--- config.mk ---
export PLATFORM = asap7
export DESIGN_NAME = clk_gen_multi
export DESIGN_NICKNAME = d
export VERILOG_FILES = /design/src/rtl/clk_gen_multi.sv
export SDC_FILE = /design/constraint.sdc
export NUM_CORES = 1
export LEC_CHECK = 0
export ABC_AREA = 0
export BUFFER_PORTS_ARGS = -buffer_cell BUFx2_ASAP7_75t_R
export CAP_MARGIN = 20
export CORE_MARGIN = 0.75
export CORE_UTILIZATION = 40
export CORNER = TC
export CTS_BUF_LIST = BUFx8_ASAP7_75t_R
export DETAILED_ROUTE_END_ITERATION = 16
export PLACE_DENSITY_LB_ADDON = 0.12
export SLEW_MARGIN = 20
export SYNTH_ARGS = -nofsm -noshare
export SYNTH_HDL_FRONTEND = slang
export SYNTH_SLANG_ARGS = --single-unit
--- constraint.sdc ---
# times in ps, capacitances in fF
create_clock -name clk_i -period 413 [get_ports clk_i]
set_input_delay 82.6 -clock clk_i [delete_from_list [all_inputs] [get_ports clk_i]]
set_output_delay 82.6 -clock clk_i [all_outputs]
set_load 0.5 [all_outputs]
--- src/rtl/clk_gen_multi.sv ---
// clk_gen_multi: N_CH independent phase-accumulator clock dividers with
// glitch-free per-channel halt, period-boundary frequency updates, wrap
// ticks and a global phase-align sync.
// Ports:
//   clk_i       system clock, all logic on rising edge
//   rst_i       synchronous active-high reset
//   freq_sel_i  per-channel select, channel k at [k*SEL_WIDTH +: SEL_WIDTH]
//   halt_i      per-channel halt request (level)
//   sync_i      one-cycle strobe, zeroes every accumulator
//   clk_o       generated clocks (accumulator MSB)
//   tick_o      one-cycle pulse on accumulator wrap
//   halted_o    channel frozen
module clk_gen_multi #(
    parameter int N_CH      = 4,
    parameter int SEL_WIDTH = 8,
    parameter int ACC_WIDTH = SEL_WIDTH + 1
) (
    input  logic                      clk_i,
    input  logic                      rst_i,
    input  logic [N_CH*SEL_WIDTH-1:0] freq_sel_i,
    input  logic [N_CH-1:0]           halt_i,
    input  logic                      sync_i,
    output logic [N_CH-1:0]           clk_o,
    output logic [N_CH-1:0]           tick_o,
    output logic [N_CH-1:0]           halted_o
);

    typedef enum logic [1:0] {
        RUN   = 2'd0,
        DRAIN = 2'd1,
        HALT  = 2'd2
    } state_t;

    // An increment above half the accumulator range could leave the MSB
    // set right after a wrap, which would break the glitch-free halt.
    if (ACC_WIDTH < SEL_WIDTH + 1) begin : g_bad_width
        $error("clk_gen_multi: ACC_WIDTH must be >= SEL_WIDTH+1");
    end

    for (genvar k = 0; k < N_CH; k++) begin : g_ch
        logic [ACC_WIDTH-1:0] acc;
        logic [ACC_WIDTH-1:0] acc_nxt;
        logic [SEL_WIDTH:0]   inc;
        logic [SEL_WIDTH:0]   inc_nxt;
        logic [SEL_WIDTH:0]   inc_new;
        logic [ACC_WIDTH:0]   sum;
        state_t               st;
        state_t               st_nxt;
        logic                 tick;
        logic                 tick_nxt;
        logic                 wrap;
        logic                 msb;

        assign inc_new = {1'b0, freq_sel_i[k*SEL_WIDTH +: SEL_WIDTH]}
                       + (SEL_WIDTH+1)'(1);
        assign sum     = {1'b0, acc} + (ACC_WIDTH+1)'(inc);
        assign wrap    = sum[ACC_WIDTH];
        assign msb     = acc[ACC_WIDTH-1];

        always_comb begin
            acc_nxt  = acc;
            inc_nxt  = inc;
            st_nxt   = st;
            tick_nxt = 1'b0;
            if (sync_i) begin
                acc_nxt = '0;
                inc_nxt = inc_new;
                st_nxt  = halt_i[k] ? HALT : RUN;
            end else begin
                unique case (st)
                    HALT: begin
                        // keep the shadow tracking sel while frozen
                        inc_nxt = inc_new;
                        if (!halt_i[k]) st_nxt = RUN;
                    end
                    RUN, DRAIN: begin
                        if (st == RUN && halt_i[k] && !msb) begin
                            // low phase: freeze immediately
                            st_nxt = HALT;
                        end else begin
                            acc_nxt  = sum[ACC_WIDTH-1:0];
                            tick_nxt = wrap;
                            if (wrap) inc_nxt = inc_new;
                            // high phase: finish it, stop on the wrap
                            if (halt_i[k]) st_nxt = wrap ? HALT : DRAIN;
                            else           st_nxt = RUN;
                        end
                    end
                    default: st_nxt = RUN;
                endcase
            end
        end

        always_ff @(posedge clk_i) begin
            if (rst_i) begin
                acc  <= '0;
                inc  <= inc_new;
                st   <= RUN;
                tick <= 1'b0;
            end else begin
                acc  <= acc_nxt;
                inc  <= inc_nxt;
                st   <= st_nxt;
                tick <= tick_nxt;
            end
        end

        assign clk_o[k]    = msb;
        assign tick_o[k]   = tick;
        assign halted_o[k] = (st == HALT);
    end

endmodule
==> results of run 1 <==
[power by group]
group | switching (mW) | total [mW] | internal, mW
registers | 0.0298 | 0.294 | 0.264
clock network | 0.0920 | 0.173 | 0.0806
logic | 0.0774 | 0.169 | 0.0917
total | 0.199 | 0.636 | 0.436
[layer usage]
metal	GRT usage	vias to the layer above
M7	0	-
M6	0	0
M5	0.02353	0
M4	0.01320	38
M3	0.1410	135
M2	0.1465	2917
M1	-	2210
[registers in the layout (all words and copies together) (netlist names)]
name       flops
g_ch.acc      36
g_ch.inc      36
g_ch.st        8
g_ch.tick      4
[final cells by class]
type / count / area share
clock buffers: 9 / 0.01752
flip-flops and latches: 84 / 0.2726
multi-input cells: 466 / 0.5939
well taps: 106 / 0.03440
clock inverters: 7 / 0.005679
inverters: 50 / 0.02434
repair buffers: 60 / 0.05160
[through the flow]
step	setup slack [ps]	cell area [sq um]	instances	utilization	total power, mW
after floorplan	18.90	83.76	645	-	0.4534
after global placement	21.73	87.77	766	0.4254	0.4698
after detailed placement	18.21	87.77	766	0.4254	0.4718
after CTS	20.61	89.86	782	0.4355	0.6422
after global routing	9.374	89.86	782	0.4355	0.6584
final	22.09	89.86	782	0.4355	0.6355
[worst min path at each step]
stage	start	to	slack (ps)
final	freq_sel_i[16]	g_ch[2].inc[0]	44
after CTS	freq_sel_i[0]	g_ch[0].inc[0]	41
after floorplan	g_ch[1].inc[1]	g_ch[1].inc[1]	57
after global placement	g_ch[1].inc[1]	g_ch[1].inc[1]	61
after global routing	freq_sel_i[16]	g_ch[2].inc[0]	41
after detailed placement	g_ch[1].inc[1]	g_ch[1].inc[1]	62
[kinds of logic after synthesis]
| kind of cell | share of synthesized area |
|---|---|
| compound gates | 0.2191 |
| xor+xnor | 0.1225 |
| flops | 0.2924 |
| fa+ha+maj | 0.04682 |
| buf+inv | 0.07050 |
| simple gates | 0.2486 |
[synth_stat cells, types with 17 or more instances]
cell      instances
MAJx2            19
INVx1            50
XOR2x2           29
DFFHQNx1         84
AND3x1           45
XNOR2x2          35
BUFx2            39
NAND2x1          58
OR2x2            23
OA21x2           31
OR3x1            30
AND2x2           32
OA211x2          17
OAI21x1          36
AO21x1           24
==> results.cfg, run 1 <==
[drt]
drt-m2-wl_um = 584
drt-initial-drc-count = 124
ant_nets = 0
wl_m4_um = 58
remaining_drc_errors = 0
drtPass1Iterations = 4
vias_per_cell = 6.777
top_layer = M5
dr_total_vias = 5300
finalWirelength_um = 1368
m3_wirelength_um = 686
routedWlPerCell_um = 1.749

[logic_synthesis]
avgSynthCellArea_sq_um = 0.1299
synth_ff_type = DFFHQNx1
synth_top_area_share = 0.2924
ys_types = 36
netlist_area_sq_um = 83.76
ys_ff_latch = 84
syn_inst = 645
yosys_warnings = 1
yosysSeqAreaShare = 0.2924
yosys.area.top_type = DFFHQNx1
async_reset_ff_frac = 0
synth_fp_nets = 691
yosys-top-cells-area = DFFHQNx1, XNOR2x2, NAND2x1, XOR2x2, OAI21x1

[place]
place_congestion = 0.5224
dpl.hpwl_um = 1044
io_buffers = 50

[power]
power.density_nw_per_um2 = 7073
ir_drop_mv = 1.983
power_leakage_nw = 76.26

[final_layout]
fin_nets = 717
diodes = 0
regArea_sq_um = 24.49
layout_commonest_cell = DFFHQNx1
final_cell_mix = DFFHQNx1, NAND2x1, INVx1, BUFx2, AND3x1
syn_to_final_growth_pct = 7.276
fillCellCount = 1061
multiInputGateArea_sq_um = 53.36
final_layout_size_suffix_gt1_frac = 0.4186

[floorplanning]
die-area_sq_um = 255.0
io_pins = 51
placementRows = 53
dieHeight_um = 15.97
coreArea_sq_um = 206.3
initial_utilization = 0.4060
die_w_um = 15.97

[timing]
skew_ps = 3.757
finalSetupViolCount = 0
min_period_ps = 390.9
tightest_slew_ps = 125.1
hold_slack_ps = 43.78
fin_crit_sh = 0.9465
tns_ps = 0
slew_viol_final = 0
clock.fmax_ghz = 2.558
rsz0062_at_grt = false
hold_violations = 0
max_slew_margin = 0.6091

[cts]
cts_setup_buffers = 0
cts_root_buf = BUFx8
clock-sinks = 84
clkTransAtPathRegs_ps = 17
cts_resized = 0
clock_latency_ps = 55
numCtsBuffers = 9
clockBufferDepth = 2
htree_levels = 3
hold_buffers = 0
cts_tree = built

[setup_path]
cp_common_cell = MAJx2
start_kind = flip-flop
worstRegToRegCells = 12
critPathKind = reg -> reg
cp_max_fo = 4
crit_required_ps = 455
worst-path-buf-inv = 1
cpPeakStageDelay_ps = 63
arrival_ps = 433
cp_cell_sequence = OA22x2 -> OA22x2 -> OR2x2 -> INVx1 -> FAx1 -> MAJx2 -> OA21x2 -> MAJx2 -> MAJx2 -> XNOR2x2 -> OR3x1 -> AND3x1
crit_path_top_delay_cell = DFFHQNx1
regToRegStartpoint = g_ch[3].inc[1]
r2r-end = g_ch[3].acc[8]
crit_start = g_ch[3].inc[1]
cp-end-kind = flip-flop
path_delay_family = adder cells
path_depth = 12
reg2reg_slack_ps = 22
cp-endpoint = g_ch[3].acc[8]

[grt]
grt_pass1_wl_um = 2302
grt_start_max_net_pins = 30
grt_overflow = 0
grt.total_usage = 0.06698
grt_pass1_vias = 5229

[hold_path]
min_path_cells = 2
hp-class = in -> reg

[outcome]
status = completed

[run]
maxCapViolations = 0
Note: power is estimated with default switching activity, not from simulation.
==> run 2, diff against run 1 <==
--- a/config.mk
+++ b/config.mk
@@ -9,7 +9,7 @@
 export BUFFER_PORTS_ARGS = -buffer_cell BUFx2_ASAP7_75t_R
 export CAP_MARGIN = 20
 export CORE_MARGIN = 0.75
-export CORE_UTILIZATION = 40
+export CORE_UTILIZATION = 55
 export CORNER = TC
 export CTS_BUF_LIST = BUFx8_ASAP7_75t_R
 export DETAILED_ROUTE_END_ITERATION = 16
==> results.cfg, run 2 (synthesis results as in run 1) <==
[grt]
grt_overflow = 0
grt_pass1_wl_um = 2175
grt_pass1_vias = 5151
grt.total_usage = 0.08503
grt_start_max_net_pins = 22

[floorplanning]
placementRows = 45
die_w_um = 13.84
coreArea_sq_um = 149.6
initial_utilization = 0.5599
die-area_sq_um = 191.5
dieHeight_um = 13.84
io_pins = 51

[hold_path]
hp-class = in -> reg
worstHoldStart = freq_sel_i[0]

[timing]
min_period_ps = 386.2
tns_ps = 0
max_slew_margin = 0.6830
clock.fmax_ghz = 2.589
setup_slack_ps = 26.81
fin_crit_sh = 0.9351
hold_violations = 0
slew_viol_final = 0
rsz0062_at_grt = false
skew_ps = 3.710
tightest_slew_ps = 101.4
finalSetupViolCount = 0

[cts]
cts_tree = built
hold_buffers = 0
clockBufferDepth = 2
numCtsBuffers = 9
clock-sinks = 84
cts_root_buf = BUFx8
clkTransAtPathRegs_ps = 18
htree_levels = 3
cts_resized = 0
clock_latency_ps = 55
cts_setup_buffers = 0

[run]
maxCapViolations = 0

[outcome]
status = completed

[setup_path]
critPathKind = reg -> reg
worst-path-buf-inv = 1
path_delay_family = adder cells
cpPeakStageDelay_ps = 57
reg2reg_slack_ps = 27
crit_required_ps = 455
cp-endpoint = g_ch[3].acc[8]
crit_path_top_delay_cell = DFFHQNx1
crit_start = g_ch[3].inc[1]
arrival_ps = 429
start_kind = flip-flop
cp_max_fo = 4
r2r-end = g_ch[3].acc[8]
path_depth = 12
cp_cell_sequence = OA22x2 -> OA22x2 -> OR2x2 -> INVx1 -> FAx1 -> MAJx2 -> OA21x2 -> MAJx2 -> MAJx2 -> XNOR2x2 -> OR3x1 -> AND3x1
cp_common_cell = MAJx2
regToRegStartpoint = g_ch[3].inc[1]
cp-end-kind = flip-flop
worstRegToRegCells = 12

[final_layout]
final_cell_mix = DFFHQNx1, NAND2x1, INVx1
layout_commonest_cell = DFFHQNx1
fin_nets = 718
largestRegisters = g_ch.acc x36, g_ch.inc x36, g_ch.st x8
final_layout_size_suffix_gt1_frac = 0.4180
fin_cells = 767
syn_to_final_growth_pct = 6.702
design_area_sq_um = 89.38
diodes = 0

[place]
place_inst = 751
dpl.hpwl_um = 982.8
place_congestion = 0.5006
io_buffers = 50
place_ws_ps = 24.74
dpl-instance-area_sq_um = 87.28

[drt]
finalWirelength_um = 1285
ant_nets = 0
vias_per_cell = 6.992
routedWlPerCell_um = 1.675
dr_total_vias = 5363
drtPass1Iterations = 2
drt-initial-drc-count = 103
remaining_drc_errors = 0

[power]
power_leakage_nw = 76.16
fin_total_pwr_mw = 0.6350
power.density_nw_per_um2 = 7105
ir_drop_mv = 2.102
==> run 2: cell types whose count changed in the layout (fill, tap and decap cells not counted), sizes merged <==
cell,change
BUF,+1
==> run 2: metal layers <==
layer,wire (um),vias up,track usage
M1,-,2212,-
M2,529,2917,0.1852
M3,653,198,0.1792
M4,70,36,0.02049
M5,32,0,0.02644
M6,0,0,0
M7,0,-,0
==> run 2: final cells by class <==
cell class,count,area [sq um]
Fill cell,793,60.22
Tap cell,90,2.624
Clock buffer,9,1.575
Clock inverter,7,0.5249
Multi-Input combinational cell,466,53.36
Timing Repair Buffer,61,4.607
Sequential cell,84,24.49
Inverter,50,2.187
==> run 2: worst min path at each step <==
stage / to / cells past startpoint
after global placement: g_ch[1].inc[1] / 1
after CTS: g_ch[0].inc[0] / 2
after detailed placement: g_ch[1].inc[1] / 1
after global routing: g_ch[0].inc[0] / 2
after floorplan: g_ch[1].inc[1] / 1
final: g_ch[0].inc[0] / 2
==> run 2: through the flow <==
stage / utilization / hold WS [ps]
6_report: 0.5975 / 42.73
5_1_grt: 0.5975 / 40.66
4_1_cts: 0.5975 / 40.80
3_5_place_dp: 0.5834 / 61.24
3_3_place_gp: 0.5834 / 60.44
2_1_floorplan: - / 57.49
==> run 2: power by group <==
group | internal [mW] | switching (mW)
Clock | 0.0808 | 0.0916
Combinational | 0.0915 | 0.0776
Sequential | 0.264 | 0.0295
Total | 0.436 | 0.199
